### src/rtl/fp_pkg.sv
// Shared constants, FSM encoding and operand-class type for the single-precision
// arithmetic blocks (divider, multiplier).
package fp_pkg;

  localparam int unsigned EXP_W     = 8;
  localparam int unsigned MAN_W     = 23;
  localparam int unsigned BIAS      = 127;
  localparam logic [31:0] INF_POS   = 32'h7F80_0000;
  localparam logic [31:0] CANON_NAN = 32'h7FC0_0000;

  // FSM encoding, kept as plain constants so older tools can share it.
  typedef logic [1:0] state_t;
  localparam state_t IDLE = 2'd0;
  localparam state_t DIV  = 2'd1;
  localparam state_t NORM = 2'd2;
  localparam state_t DONE = 2'd3;

  // Bit positions inside the 4-bit flags vector.
  localparam int unsigned FLAG_INVALID   = 3;
  localparam int unsigned FLAG_DIV_ZERO  = 2;
  localparam int unsigned FLAG_OVERFLOW  = 1;
  localparam int unsigned FLAG_UNDERFLOW = 0;

  typedef struct packed {
    logic sign;
    logic zero;
    logic inf;
    logic nan;
  } fp_class_t;

endpackage

### src/rtl/fp_classify.sv
// Combinational operand-pair decoder: sign/zero/inf/nan per operand.
// A zero exponent field counts as zero, so denormals are flushed.
module fp_classify
  import fp_pkg::*;
(
  input  logic [31:0] a_i,
  input  logic [31:0] b_i,
  output fp_class_t   a_cls_o,
  output fp_class_t   b_cls_o
);

  logic [EXP_W-1:0] a_exp;
  logic [EXP_W-1:0] b_exp;
  logic [MAN_W-1:0] a_man;
  logic [MAN_W-1:0] b_man;

  assign a_exp = a_i[MAN_W+EXP_W-1:MAN_W];
  assign b_exp = b_i[MAN_W+EXP_W-1:MAN_W];
  assign a_man = a_i[MAN_W-1:0];
  assign b_man = b_i[MAN_W-1:0];

  always_comb begin
    a_cls_o.sign = a_i[31];
    a_cls_o.zero = (a_exp == '0);
    a_cls_o.inf  = (a_exp == '1) && (a_man == '0);
    a_cls_o.nan  = (a_exp == '1) && (a_man != '0);

    b_cls_o.sign = b_i[31];
    b_cls_o.zero = (b_exp == '0);
    b_cls_o.inf  = (b_exp == '1) && (b_man == '0);
    b_cls_o.nan  = (b_exp == '1) && (b_man != '0);
  end

endmodule

### src/rtl/fpd_iter.sv
// Iterative single-precision divider c = a / b with a restoring radix-2 mantissa core.
// Define ROUND_NEAREST_EN for round-to-nearest-even; otherwise the result is truncated.
module fpd_iter #(
  parameter int unsigned BIAS      = 127,
  parameter int unsigned QBITS     = 26,  // must be >= 26
  parameter logic [31:0] CANON_NAN = 32'h7FC0_0000
) (
  input  logic        clk,
  input  logic        rst,
  input  logic        in_valid,
  output logic        in_ready,
  input  logic [31:0] a,
  input  logic [31:0] b,
  output logic        out_valid,
  input  logic        out_ready,
  output logic [31:0] c,
  output logic [3:0]  flags
);

  import fp_pkg::*;

  localparam int unsigned CNT_W = $clog2(QBITS);

  state_t            state_q, state_d;
  logic [24:0]       rem_q, rem_d;
  logic [23:0]       div_q, div_d;
  logic [QBITS-1:0]  quo_q, quo_d;
  logic [CNT_W-1:0]  cnt_q, cnt_d;
  logic signed [9:0] exp_q, exp_d;
  logic              sign_q, sign_d;
  logic [31:0]       c_q, c_d;
  logic [3:0]        flags_q, flags_d;

  fp_class_t a_cls;
  fp_class_t b_cls;

  fp_classify u_classify (
    .a_i     (a),
    .b_i     (b),
    .a_cls_o (a_cls),
    .b_cls_o (b_cls)
  );

  // Special-operand decode, used only on the acceptance cycle.
  logic        res_sign;
  logic        spec_hit;
  logic [31:0] spec_c;
  logic [3:0]  spec_flags;

  assign res_sign = a_cls.sign ^ b_cls.sign;

  always_comb begin
    spec_hit   = 1'b1;
    spec_c     = '0;
    spec_flags = '0;
    if (a_cls.nan || b_cls.nan || (a_cls.zero && b_cls.zero) || (a_cls.inf && b_cls.inf)) begin
      spec_c                   = CANON_NAN;
      spec_flags[FLAG_INVALID] = 1'b1;
    end else if (a_cls.inf) begin
      spec_c = {res_sign, INF_POS[30:0]};
    end else if (b_cls.zero) begin
      spec_c                    = {res_sign, INF_POS[30:0]};
      spec_flags[FLAG_DIV_ZERO] = 1'b1;
    end else if (a_cls.zero || b_cls.inf) begin
      spec_c = {res_sign, 31'd0};
    end else begin
      spec_hit = 1'b0;
    end
  end

  // One restoring step. The partial remainder stays below 2*div, so 25 bits suffice
  // and the post-subtract value always fits in 24 bits before the shift.
  logic [24:0] div_ext;
  logic        q_bit;
  logic [23:0] rem_sub;

  assign div_ext = {1'b0, div_q};
  assign q_bit   = (rem_q >= div_ext);
  assign rem_sub = q_bit ? 24'(rem_q - div_ext) : rem_q[23:0];

  // Normalisation and rounding on the finished quotient.
  logic [25:0] q_top;
  logic        low_sticky;
  logic        rem_nz;

  assign q_top  = quo_q[QBITS-1 -: 26];
  assign rem_nz = |rem_q;

  if (QBITS > 26) begin : g_low_sticky
    assign low_sticky = |quo_q[QBITS-27:0];
  end else begin : g_no_low_sticky
    assign low_sticky = 1'b0;
  end

  logic [22:0]       frac_n;
  logic              guard;
  logic              sticky;
  logic              round_up;
  logic [23:0]       frac_rnd;
  logic signed [9:0] exp_n;
  logic signed [9:0] exp_f;
  logic [22:0]       frac_f;
  logic [31:0]       norm_c;
  logic [3:0]        norm_flags;

  always_comb begin
    frac_n     = '0;
    guard      = 1'b0;
    sticky     = 1'b0;
    exp_n      = exp_q;
    round_up   = 1'b0;
    frac_rnd   = '0;
    exp_f      = exp_q;
    frac_f     = '0;
    norm_c     = '0;
    norm_flags = '0;

    // Leading one is either q_top[25] or, failing that, q_top[24]; it is the hidden bit.
    if (q_top[25]) begin
      frac_n = q_top[24:2];
      guard  = q_top[1];
      sticky = q_top[0] | rem_nz | low_sticky;
    end else begin
      frac_n = q_top[23:1];
      guard  = q_top[0];
      sticky = rem_nz | low_sticky;
      exp_n  = exp_q - 10'sd1;
    end

`ifdef ROUND_NEAREST_EN
    round_up = guard & (sticky | frac_n[0]);
`else
    round_up = guard & sticky & 1'b0;
`endif

    frac_rnd = {1'b0, frac_n} + {23'd0, round_up};
    if (frac_rnd[23]) begin
      frac_f = '0;
      exp_f  = exp_n + 10'sd1;
    end else begin
      frac_f = frac_rnd[22:0];
      exp_f  = exp_n;
    end

    if (exp_f >= 10'sd255) begin
      norm_c                    = {sign_q, INF_POS[30:0]};
      norm_flags[FLAG_OVERFLOW] = 1'b1;
    end else if (exp_f <= 10'sd0) begin
      norm_c                     = {sign_q, 31'd0};
      norm_flags[FLAG_UNDERFLOW] = 1'b1;
    end else begin
      norm_c = {sign_q, exp_f[7:0], frac_f};
    end
  end

  always_comb begin
    state_d = state_q;
    rem_d   = rem_q;
    div_d   = div_q;
    quo_d   = quo_q;
    cnt_d   = cnt_q;
    exp_d   = exp_q;
    sign_d  = sign_q;
    c_d     = c_q;
    flags_d = flags_q;

    unique case (state_q)
      IDLE: begin
        if (in_valid) begin
          if (spec_hit) begin
            c_d     = spec_c;
            flags_d = spec_flags;
            state_d = DONE;
          end else begin
            sign_d  = res_sign;
            exp_d   = $signed({2'b00, a[30:23]} - {2'b00, b[30:23]} + 10'(BIAS));
            rem_d   = {2'b01, a[22:0]};
            div_d   = {1'b1, b[22:0]};
            quo_d   = '0;
            cnt_d   = '0;
            state_d = DIV;
          end
        end
      end
      DIV: begin
        rem_d = {rem_sub, 1'b0};
        quo_d = {quo_q[QBITS-2:0], q_bit};
        cnt_d = cnt_q + CNT_W'(1);
        if (cnt_q == CNT_W'(QBITS - 1)) begin
          state_d = NORM;
        end
      end
      NORM: begin
        c_d     = norm_c;
        flags_d = norm_flags;
        state_d = DONE;
      end
      DONE: begin
        if (out_ready) begin
          state_d = IDLE;
        end
      end
      default: state_d = IDLE;
    endcase
  end

  always_ff @(posedge clk or negedge rst) begin
    if (!rst) begin
      state_q <= IDLE;
      rem_q   <= '0;
      div_q   <= '0;
      quo_q   <= '0;
      cnt_q   <= '0;
      exp_q   <= '0;
      sign_q  <= 1'b0;
      c_q     <= '0;
      flags_q <= '0;
    end else begin
      state_q <= state_d;
      rem_q   <= rem_d;
      div_q   <= div_d;
      quo_q   <= quo_d;
      cnt_q   <= cnt_d;
      exp_q   <= exp_d;
      sign_q  <= sign_d;
      c_q     <= c_d;
      flags_q <= flags_d;
    end
  end

  assign in_ready  = (state_q == IDLE);
  assign out_valid = (state_q == DONE);
  assign c         = c_q;
  assign flags     = flags_q;

endmodule

### config.mk
export PLATFORM = ihp-sg13g2
export DESIGN_NAME = fpd_iter
export DESIGN_NICKNAME = d
export VERILOG_FILES = /design/src/rtl/fp_pkg.sv /design/src/rtl/fp_classify.sv /design/src/rtl/fpd_iter.sv
export SDC_FILE = /design/constraint.sdc
export NUM_CORES = 1
export LEC_CHECK = 0
export ABC_AREA = 1
export BUFFER_PORTS_ARGS = -buffer_cell sg13g2_buf_2
export CAP_MARGIN = 20
export CORE_ASPECT_RATIO = 0.7
export CORE_UTILIZATION = 35
export DETAILED_ROUTE_END_ITERATION = 10
export GPL_TIMING_DRIVEN = 0
export HOLD_SLACK_MARGIN = 0.02
export PLACE_DENSITY = 0.5
export RECOVER_POWER = 100
export SLEW_MARGIN = 25
export SYNTH_ARGS = -nofsm -noshare
export SYNTH_HDL_FRONTEND = slang
export SYNTH_HIERARCHICAL = 1
export SYNTH_SLANG_ARGS = --single-unit
### constraint.sdc
create_clock -name clk -period 5.6 [get_ports clk]
set_input_delay 0 -clock clk [delete_from_list [all_inputs] [get_ports clk]]
set_output_delay 0 -clock clk [all_outputs]
set_load 0.02 [all_outputs]
==> metrics.txt, run 1 <==
Final Wtd Congestion=0.472; grt ovf=0; drt via density=5.68; Rows=43; failing checks=max-fanout violations; P per Cell Area=264 nW/um2; GRT Resource Usage Total=under 10%; Die Span X=roughly 270 um; TritonCTS clock tree=built; cell mode on critical path=nand2_1; Post-Synthesis Cell Area=13,900 um2; Clk pwr share=a little over a quarter; layout cell share with drive strength beyond 1=12.8%; CP Buf/Inv Count=10; max-slew violation count=0; number of detailed-route iterations in the first pass=4; fmax=just over 0.3 GHz; core footprint=38,600 um2; Pleak=1420 nW; Cell Chain, Critical Path=dlygate4sd2_1 -> buf_1 -> nor2_1 -> nand2_1 -> nor2_1 -> inv_1 -> nor2_1 -> inv_1 -> nor3_1 -> nand2_1 -> nor2_1 -> nand2_1 -> xnor2_1 -> a21oi_1 -> nand2_1 -> inv_1 -> buf_1 -> nand2_1 -> dlygate4sd2_1 -> buf_1 -> dlygate4sd2_1 -> buf_1 -> o21ai_1; Setup crit end kind=register; Top Usage Layer GRT=Metal2; final WL=32.9 mm; CTS clk-pin slew, worst paths=around 0.030 ns; RSZ-0062 raised after global routing=no; clock skew=around 0.0074 ns; antenna cell count=0; WL per Instance=26.4 um; number of DRC markers in iteration 0=about 250; worst vdd ir=0.00499 V; proportion of netlist area held by the largest area contributor=45.6%; Synth warnings=4; Root Driver=buf_8; IO Port Bufs=103; Die ar.=55,000 um2; top cell family by delay on the critical path=buffers and inverters; Hold Crit Class=input pin to register; area grow syn2layout=25.8%; critical path required time=just under 6 ns; Max-cap violations=0; I/O pin count=around 110; clk buf depth=3; syn_nets=approximately 1,000; Switching Fraction=31.8%; antenna violations before repair=0; Worst Tran Pin Value=between 0.3 and 0.4 ns; total number of vias=7,096; Num CTS Buffers=49; final worst setup slack=2.30 ns; Crit Path Class=register to register; post-route design area=17,400 um2; minimum clock period=3.30 ns; worst-path maximum fanout=8; CP peak stage delay=~0.28 ns; Synth cell types=32; H-tree levels=5; #FFs+latches synth=129; period utilisation layout=59.0%; Mean Syn Cell Area=14.2 um2; total clock sinks=129; P_sw=about 1.5 mW; run status=complete, but fails checks; first-pass GRT wire length=50.7 mm; GR Layer Usage Metal3=15.3%; Comb power frac=approximately a third; sequential area share after synthesis=45.6%; Top FF cell, synth=dfrbpq_1; final setup vio count=0; initial core utilization=35.9%; Post-Route Setup TNS=0 ns; worst skew pair latency=0.37 ns; GRT Metal2 Usage=around 17%; Commonest cells post-synth=nand2_1 (170), dfrbpq_1 (129), o21ai_1 (123); CP max stage cell=dlygate4sd2_1; Post-layout nets=1,319; DP HPWL=around 26 mm; Detail Route Antenna Nets=0; pre-CTS WS=approximately 2.6 ns; largest net degree at the start of global routing=17; CP Data Arrival Time=~3.5 ns; P_int=~3.1 mW; die height=202 um; max-fanout violation count=1; Reg power frac=39.6%; Synth Instances=977; Tapcells=0; startpoint types=register; GR Util Metal4=0.0556%; cell with the most instances after synthesis=nand2_1; Final Hold Fails=0; DRC=0; vias in the first global route=7,692; max_slew headroom=85.2%; Post-DP Area=15,300 um2; ranking of synthesized cells by area=dfrbpq_1 (46%), nand2_1 (8.9%), o21ai_1 (8.0%), a21oi_1 (5.5%), inv_1 (4.2%); Synth area leader=dfrbpq_1
-- metal layers --
layer   wire (um)  vias to the layer above
Metal2      15500                     3205
Metal4        332                        0
Metal1          -                     3821
Metal3      17100                       70
Metal5          0                        -
-- power groups by stage --
stage | combinational (mW) | sequential (mW) | clock, mW
3_3_place_gp | 1.58 | 1.84 | 0
6_report | 1.58 | 1.82 | 1.20
4_1_cts | 1.71 | 1.83 | 1.21
2_1_floorplan | 1.19 | 1.81 | 0
5_1_grt | 1.79 | 1.85 | 1.26
3_5_place_dp | 1.66 | 1.83 | 0
-- timing repair --
item	CTS	global route
hold endpoints to repair	54	0
setup buffers	0	0
hold buffers	57	0
endpoints found under the setup margin	0	0
gates resized for setup	0	0
-- path summary, 6_finish.rpt --
kind                                        from                    end  slack (ns)  cells past startpoint
max                        q_top[25]$_DFFE_PN0P_      c[17]$_DFFE_PN0P_        2.30                     23
min                                        a[30]   exp_q[8]$_DFFE_PN0P_        0.06                      5
max reg2reg                q_top[25]$_DFFE_PN0P_      c[17]$_DFFE_PN0P_        2.30                     23
min reg2reg                     c[7]$_DFFE_PN0P_       c[7]$_DFFE_PN0P_        0.29                      2
max in group asynchronous                    rst   cnt_q[0]$_DFFE_PN0P_        4.96                      4
min in group asynchronous                    rst  q_top[20]$_DFFE_PN0P_        0.26                      3
-- cell usage in the layout (no fill, tap or decap) --
cell and instances:
buf_8 33, buf_2 65, mux2_1 14, nand3b_1 3, dlygate4sd3_1 57, dlygate4sd2_1 3
a22oi_1 13, nand2_2 14, nor2_2 27, and3_1 4, buf_1 135, or2_1 2
nand2b_1 28, nor2b_1 13, a221oi_1 2, inv_1 112, nor2_1 75, nand4_1 3
a21oi_2 3, a21oi_1 91, a21o_1 2, xnor2_1 36, nand2_1 182, nor4_1 8
xor2_1 15, o21ai_1 123, buf_4 1, and2_1 10, inv_2 1, nor3_1 9
buf_16 16, dfrbpq_1 129, nand3_1 21
-- cell families (layout without fill, tap and decap cells) --
family | count (synthesis) | after routing | share of synthesized area, %
and+or+nand+nor | 399 | 399 | 23.9
xor gates and xnor gates | 51 | 51 | 5.34
AOI/OAI and AO/OA | 234 | 234 | 16.0
buffers and inverters | 150 | 423 | 7.31
DFF | 129 | 129 | 45.6
muxes | 14 | 14 | 1.83
-- metrics by stage --
| step | utilization (%) | power [mW] | hold WS (ns) | cells |
|---|---|---|---|---|
| CTS | 45.8 | 4.74 | 0.0316 | 1250 |
| floorplan | - | 3.00 | 0.0970 | 977 |
| global route | 45.2 | 4.90 | 0.0666 | 1250 |
| detailed placement | 39.5 | 3.49 | 0.185 | 1143 |
| finish | 45.2 | 4.60 | 0.0576 | 1250 |
| global placement | 38.3 | 3.42 | 0.182 | 1080 |
-- state kept, by name (all words and copies together) (netlist names) --
name and flops:
c 32, q_top 26, rem_q 25, div_q 24, exp_q 10, cnt_q 5, flags 4, state_q 2
sign_q 1
-- tightest hold or removal path: cells and delay by family --
kind                   cells  cell delay (ns)
buffers and inverters      1             0.08
AOI/OAI and AO/OA          2             0.13
and+or+nand+nor            2             0.18
-- final cells by class --
type	count	area [um2]
flip-flops and latches	129	6320
plain buffers	38	307
inverters	112	611
fillers	2416	21200
clock inverters	1	5.44
multi-input cells	698	6450
repair buffers	223	2250
clock buffers	49	1500
No activity file was read; power rests on OpenSTA's default activity.
==> run 2: changes to the inputs <==
--- a/config.mk
+++ b/config.mk
@@ -5,7 +5,7 @@
 export SDC_FILE = /design/constraint.sdc
 export NUM_CORES = 1
 export LEC_CHECK = 0
-export ABC_AREA = 1
+export ABC_AREA = 0
 export BUFFER_PORTS_ARGS = -buffer_cell sg13g2_buf_2
 export CAP_MARGIN = 20
 export CORE_ASPECT_RATIO = 0.7
@@ -13,7 +13,7 @@
 export DETAILED_ROUTE_END_ITERATION = 10
 export GPL_TIMING_DRIVEN = 0
 export HOLD_SLACK_MARGIN = 0.02
-export PLACE_DENSITY = 0.5
+export PLACE_DENSITY = 0.52
 export RECOVER_POWER = 100
 export SLEW_MARGIN = 25
 export SYNTH_ARGS = -nofsm -noshare
==> constraint.sdc (replaced) <==
create_clock -name clk -period 2.9 [get_ports clk]
set_input_delay 0 -clock clk [delete_from_list [all_inputs] [get_ports clk]]
set_output_delay 0 -clock clk [all_outputs]
set_load 0.02 [all_outputs]
==> metrics.txt, run 2 <==
Mean Syn Cell Area=approximately 16 um2; Setup crit end kind=register; max-slew violation count=0; antenna violations before repair=0; Core Util, Final=45.0%; CTS resizes=0; run status=complete, but fails checks; DR WL Metal3=18.6 mm; highest-count cells in the layout ignoring fill and taps=buf_1 (145), o21ai_1 (135), dfrbpq_1 (129); proportion of netlist area held by the largest area contributor=44.0%; H-tree levels=5; R2R depth=14; period utilisation layout=approximately nine tenths; Synth area leader=dfrbpq_1; failing checks=max-fanout violations; Final Hold Fails=0; I/O pin count=106; xor/xnor share of the synthesized area=7.37%; WL per Instance=between 20 and 30 um; Pleak=roughly 1500 nW; total clock sinks=129; largest family of logic cells by synthesized area=simple AND/OR/NAND/NOR gates; number of detailed-route iterations in the first pass=4; first-pass GRT wire length=54.4 mm; Metal4 routed WL=409 um; minimum clock period=2.62 ns; Die Span X=277 um; Post-layout nets=1,269; Commonest cells post-synth=o21ai_1 (135), dfrbpq_1 (129), nand2_1 (87); Synth warnings=4; clk buf depth=3; startpoint types=input pin; Post-Route Setup TNS=0 ns; number of DRC markers in iteration 0=roughly 300; final worst setup slack=between 0.2 and 0.3 ns; ranking of synthesized cells by area=dfrbpq_1 (44%), o21ai_1 (8.5%), xnor2_1 (5.8%), mux2_1 (5.1%), nand2_1 (4.4%); most common cell after layout, fill and taps aside=buf_1; syn_nets=a little under 1,000; initial core utilization=approximately 36%; Setup crit start=a[0]; Tapcells=0; Synth Instances=approximately 920; worst-path maximum fanout=8; worst flop-to-flop path endpoint=rem_q[16]$_DFFE_PN0P_; TritonCTS clock tree=built; Hold EP=exp_q[0]$_DFFE_PN0P_; Die ar.=around 57,000 um2; DRC=0; worst vdd ir=approximately 0.014 V; pre-CTS WS=0.347 ns; max-fanout violation count=1; CP Data Arrival Time=about 2.9 ns; IO Port Bufs=slightly above 100; Detail Route Antenna Nets=0; CTS clk-pin slew, worst paths=approximately 0.02 ns; max_slew headroom=between 70% and 80%; Hold Path Origin=b[23]; layout cell share with drive strength beyond 1=12.9%; drt via density=6.02; Post-Synthesis Cell Area=14,400 um2; Root Driver=buf_8; worst r2r src=rem_q[0]$_DFFE_PN0P_; Worst Hold Depth=4; Top FF cell, synth=dfrbpq_1; die height=205 um; GRT Resource Usage Total=8.37%; max reg flops=32; final WL=35.3 mm; routed length on Metal2=16.3 mm; setup bufs post-CTS=0; grt ovf=0; final setup vio count=0; post-synthesis compound-gate area fraction=13.3%; r2r setup slk=~0.31 ns; total number of vias=7,223; cell with the most instances after synthesis=o21ai_1; Simple-Gate Fraction of Synth Area=22.5%; sequential area share after synthesis=44.0%; Synth cell types=37; area grow syn2layout=26.1%; P per Cell Area=528 nW/um2; Worst Tran Pin Value=0.572 ns; vias in the first global route=7,893; RSZ-0062 raised after global routing=no; Hold Crit Class=input pin to register; Num CTS Buffers=between 40 and 50; worst skew pair latency=between 0.3 and 0.4 ns; Max-cap violations=0; antenna cell count=0; Crit Path Class=input pin to register; post-synthesis mux area share=5.33%; #FFs+latches synth=129; critical path required time=around 3.2 ns; fmax=0.382 GHz; DP HPWL=27.1 mm; largest net degree at the start of global routing=17; core footprint=40,200 um2; Final Wtd Congestion=between 0.5 and 0.6; Rows=44; clock skew=0.00610 ns
run 2: cell count changes in the layout (fill, tap and decap cells not counted), sizes merged, moves of 16 or more:
| cell | delta |
|---|---|
| nand2 | -109 |
| a22oi | +17 |
| xnor2 | +21 |
| nor2b | +18 |
| buf | +23 |
| nor3 | +32 |
| nand3 | +16 |
| mux2 | +28 |
| a21oi | -74 |
| inv | -29 |
| nor2 | -66 |
| nor4 | +21 |
run 2: layer usage:
layer | global-route usage (%) | share of wire, % | up-vias
Metal3 | 16.1 | 53 | 87
Metal5 | 0 | 0.026 | -
Metal2 | 17.4 | 46 | 3343
Metal4 | 0 | 1.2 | 6
Metal1 | - | - | 3787
run 2: logic make-up (layout without fill, tap and decap cells):
family,after synthesis,after routing
simple gates,335,335
buf+inv,145,424
flops,129,129
xor+xnor,73,73
compound gates,197,197
mux,42,42
run 2: how the worst max path moves through the flow:
stage	end	slack, ns	depth (start not counted)
final	c[18]$_DFFE_PN0P_	0.28	17
after global routing	rem_q[15]$_DFFE_PN0P_	0.09	14
after CTS	rem_q[16]$_DFFE_PN0P_	0.30	14
after detailed placement	rem_q[11]$_DFFE_PN0P_	0.35	14
after global placement	rem_q[16]$_DFFE_PN0P_	0.63	13
after floorplan	rem_q[16]$_DFFE_PN0P_	1.07	12
run 2: worst max-delay path, cell delays in order:
cell and delay [ns]:
dlygate4sd3_1 0.37, buf_1 0.12, nor4_1 0.35, and4_1 0.32, a21oi_1 0.09, or2_1 0.14
a221oi_1 0.09, buf_1 0.15, nand2_1 0.07, nand2_1 0.09, a21o_1 0.16, buf_1 0.14
buf_1 0.23, buf_1 0.18, buf_1 0.21, a22oi_1 0.13, inv_1 0.04
run 2: power by group:
part / switching (mW) / internal [mW] / total, mW
logic: 2.01 / 1.65 / 3.66
registers: 0.313 / 3.27 / 3.59
clock network: 0.694 / 1.63 / 2.33
total: 3.02 / 6.55 / 9.57
run 2: area by class of cell:
class                   instances  area [um2]
multi-input cells             647        6850
clock inverters                 1        5.44
flip-flops and latches        129        6320
fillers                      2435       22100
plain buffers                  62         624
inverters                      83         452
clock buffers                  49        1500
repair buffers                229        2370
run 2: timing repair:
item | 4_1_cts | 5_1_grt
hold endpoints to repair | 59 | 0
setup endpoints to repair | 0 | 0
hold buffers | 65 | 0
run 2: metrics by stage:
stage	hold WS (ns)	std cells	area, um2	power [mW]
3_5_place_dp	0.172	1085	15700	7.28
4_1_cts	0.0285	1200	18300	9.71
5_1_grt	0.0468	1200	18100	10.1
3_3_place_gp	0.173	1024	15300	7.16
6_report	0.0459	1200	18100	9.57
2_1_floorplan	0.0817	921	14400	6.28
==> run 3: changes to the inputs <==
--- a/config.mk
+++ b/config.mk
@@ -5,7 +5,7 @@
 export SDC_FILE = /design/constraint.sdc
 export NUM_CORES = 1
 export LEC_CHECK = 0
-export ABC_AREA = 0
+export ABC_AREA = 1
 export BUFFER_PORTS_ARGS = -buffer_cell sg13g2_buf_2
 export CAP_MARGIN = 20
 export CORE_ASPECT_RATIO = 0.7
@@ -15,6 +15,7 @@
 export HOLD_SLACK_MARGIN = 0.02
 export PLACE_DENSITY = 0.52
 export RECOVER_POWER = 100
+export SKIP_CTS_REPAIR_TIMING = 1
 export SLEW_MARGIN = 25
 export SYNTH_ARGS = -nofsm -noshare
 export SYNTH_HDL_FRONTEND = slang
==> metrics.txt, run 3 (synthesis gave the netlist of run 1 again) <==
number of detailed-route iterations in the first pass=4; max-slew violation count=0; TritonCTS clock tree=built; Worst Hold Depth=6; Reg power frac=between 30 and 40%; Rows=43; Max-cap violations=0; highest-count cells in the layout ignoring fill and taps=nand2_1 (170), dfrbpq_1 (126), buf_1 (125); Detail Route Antenna Nets=0; worst r2r src=div_q[1]$_DFFE_PN0P_; vias in the first global route=about 7,500; WL per Instance=26.3 um; period utilisation layout=between 90% and 100%; Num CTS Buffers=between 40 and 50; max-fanout violation count=1; final worst setup slack=between 0.2 and 0.3 ns; die height=approximately 200 um; end point of the critical path=rem_q[16]$_DFFE_PN0P_; CP max stage cell=buf_1; most common cell after layout, fill and taps aside=nand2_1; P_sw=2.89 mW; antenna cell count=0; Setup crit end kind=register; final WL=around 33 mm; cell mode on critical path=nand2_2; failing checks=max-fanout violations; P_int=6.21 mW; Post-Route Setup TNS=0 ns; Power, Total=9.11 mW; clock skew=0.0103 ns; worst-path maximum fanout=8; DRC=0; total clock sinks=129; grt ovf=0; Die Span X=roughly 270 um; R2R depth=30; worst flop-to-flop path endpoint=rem_q[16]$_DFFE_PN0P_; worst skew pair latency=0.37 ns; run status=complete, but fails checks; minimum clock period=2.62 ns; Fillers=2,386; H-tree levels=5; pre-CTS WS=-0.162 ns; number of DRC markers in iteration 0=271; max reg flops=32; Comb power frac=35.9%; I/O pin count=106; worst vdd ir=0.0102 V; max_slew headroom=85.1%; critical path required time=3.14 ns; CTS clk-pin slew, worst paths=0.03 ns; IO Port Bufs=a little over 100; Setup crit start=div_q[1]$_DFFE_PN0P_; drt via density=5.71; r2r setup slk=~0.28 ns; P per Cell Area=519 nW/um2; DP HPWL=25.7 mm; Clk pwr share=25.4%; Post-layout nets=approximately 1,300; largest net degree at the start of global routing=17; total number of vias=between 7,000 and 8,000; area grow syn2layout=26.6%; Final Hold Fails=0; fmax=0.381 GHz; Root Driver=buf_8; Final Wtd Congestion=0.468; final setup vio count=0; Pleak=roughly 1400 nW; Tapcells=0; initial core utilization=35.9%; clk buf depth=3; RSZ-0062 raised after global routing=no; Hold Crit Class=input pin to register; Inst Count DP=1,141; Non-Filler Instances=1,245; GRT Resource Usage Total=under 10%; Switching Fraction=31.8%; core footprint=38,600 um2; first-pass GRT wire length=between 40 and 50 mm; Crit Path Class=register to register; Core Util, Final=45.5%; CP Data Arrival Time=2.86 ns; startpoint types=register; Worst Tran Pin Value=between 0.3 and 0.4 ns; antenna violations before repair=0; CP peak stage delay=~0.20 ns; Die ar.=55,000 um2; layout cell share with drive strength beyond 1=15.5%
==> run 3: changes by cell type in the layout (fill, tap and decap cells not counted), sizes merged, moves of 21 or more <==
cell	change
inv	+29
nand2	+109
nor2	+66
buf	-21
nor3	-32
xnor2	-21
nor4	-21
mux2	-28
a21oi	+74
==> run 3: power groups by stage <==
stage / Clock (mW) / Combinational (mW) / Sequential [mW]
CTS: 2.33 / 3.24 / 3.53
finish: 2.31 / 3.27 / 3.53
floorplan: 0 / 2.30 / 3.49
detailed placement: 0 / 3.22 / 3.54
global route: 2.42 / 3.68 / 3.58
global placement: 0 / 3.06 / 3.56
==> run 3: worst min path at each step <==
stage,start,to,slack [ns]
final,b[23],exp_q[0]$_DFFE_PN0P_,0.007
after global routing,a[30],exp_q[8]$_DFFE_PN0P_,0.04
after CTS,b[20],div_q[20]$_DFFE_PN0P_,-0.21
after detailed placement,b[20],div_q[20]$_DFFE_PN0P_,0.18
after floorplan,rst,c[0]$_DFFE_PN0P_,0.1
after global placement,b[20],div_q[20]$_DFFE_PN0P_,0.18
==> run 3: final cells by class <==
class,count,area (um2),area share [%]
Timing Repair Buffer,218,2210,12.6
Sequential cell,129,6330,36.0
Clock buffer,49,1500,8.56
Clock inverter,1,5.44,0.0310
Buffer,38,386,2.20
Multi-Input combinational cell,698,6510,37.1
Inverter,112,621,3.53
==> run 3: critical path: cells and delay by family (launching register included) <==
kind	cells	cell delay, ns
flops	1	0.17
buf+inv	3	0.38
simple gates	23	1.52
compound gates	4	0.40
==> run 3: per-stage QoR <==
step | area, um2 | hold WS (ns)
after detailed placement | 15200 | 0.183
after global routing | 17600 | 0.0419
after CTS | 16800 | -0.212
after global placement | 14800 | 0.179
after floorplan | 13900 | 0.0970
final | 17600 | 0.00733
==> run 3: routing by layer <==
metal	up-vias	part of all wire, %	global-route usage, %	wire [um]
Metal1	3815	-	-	-
Metal2	3220	48	16.7	15800
Metal3	75	50	14.5	16500
Metal4	0	1.5	0	487
Metal5	-	0	0	0
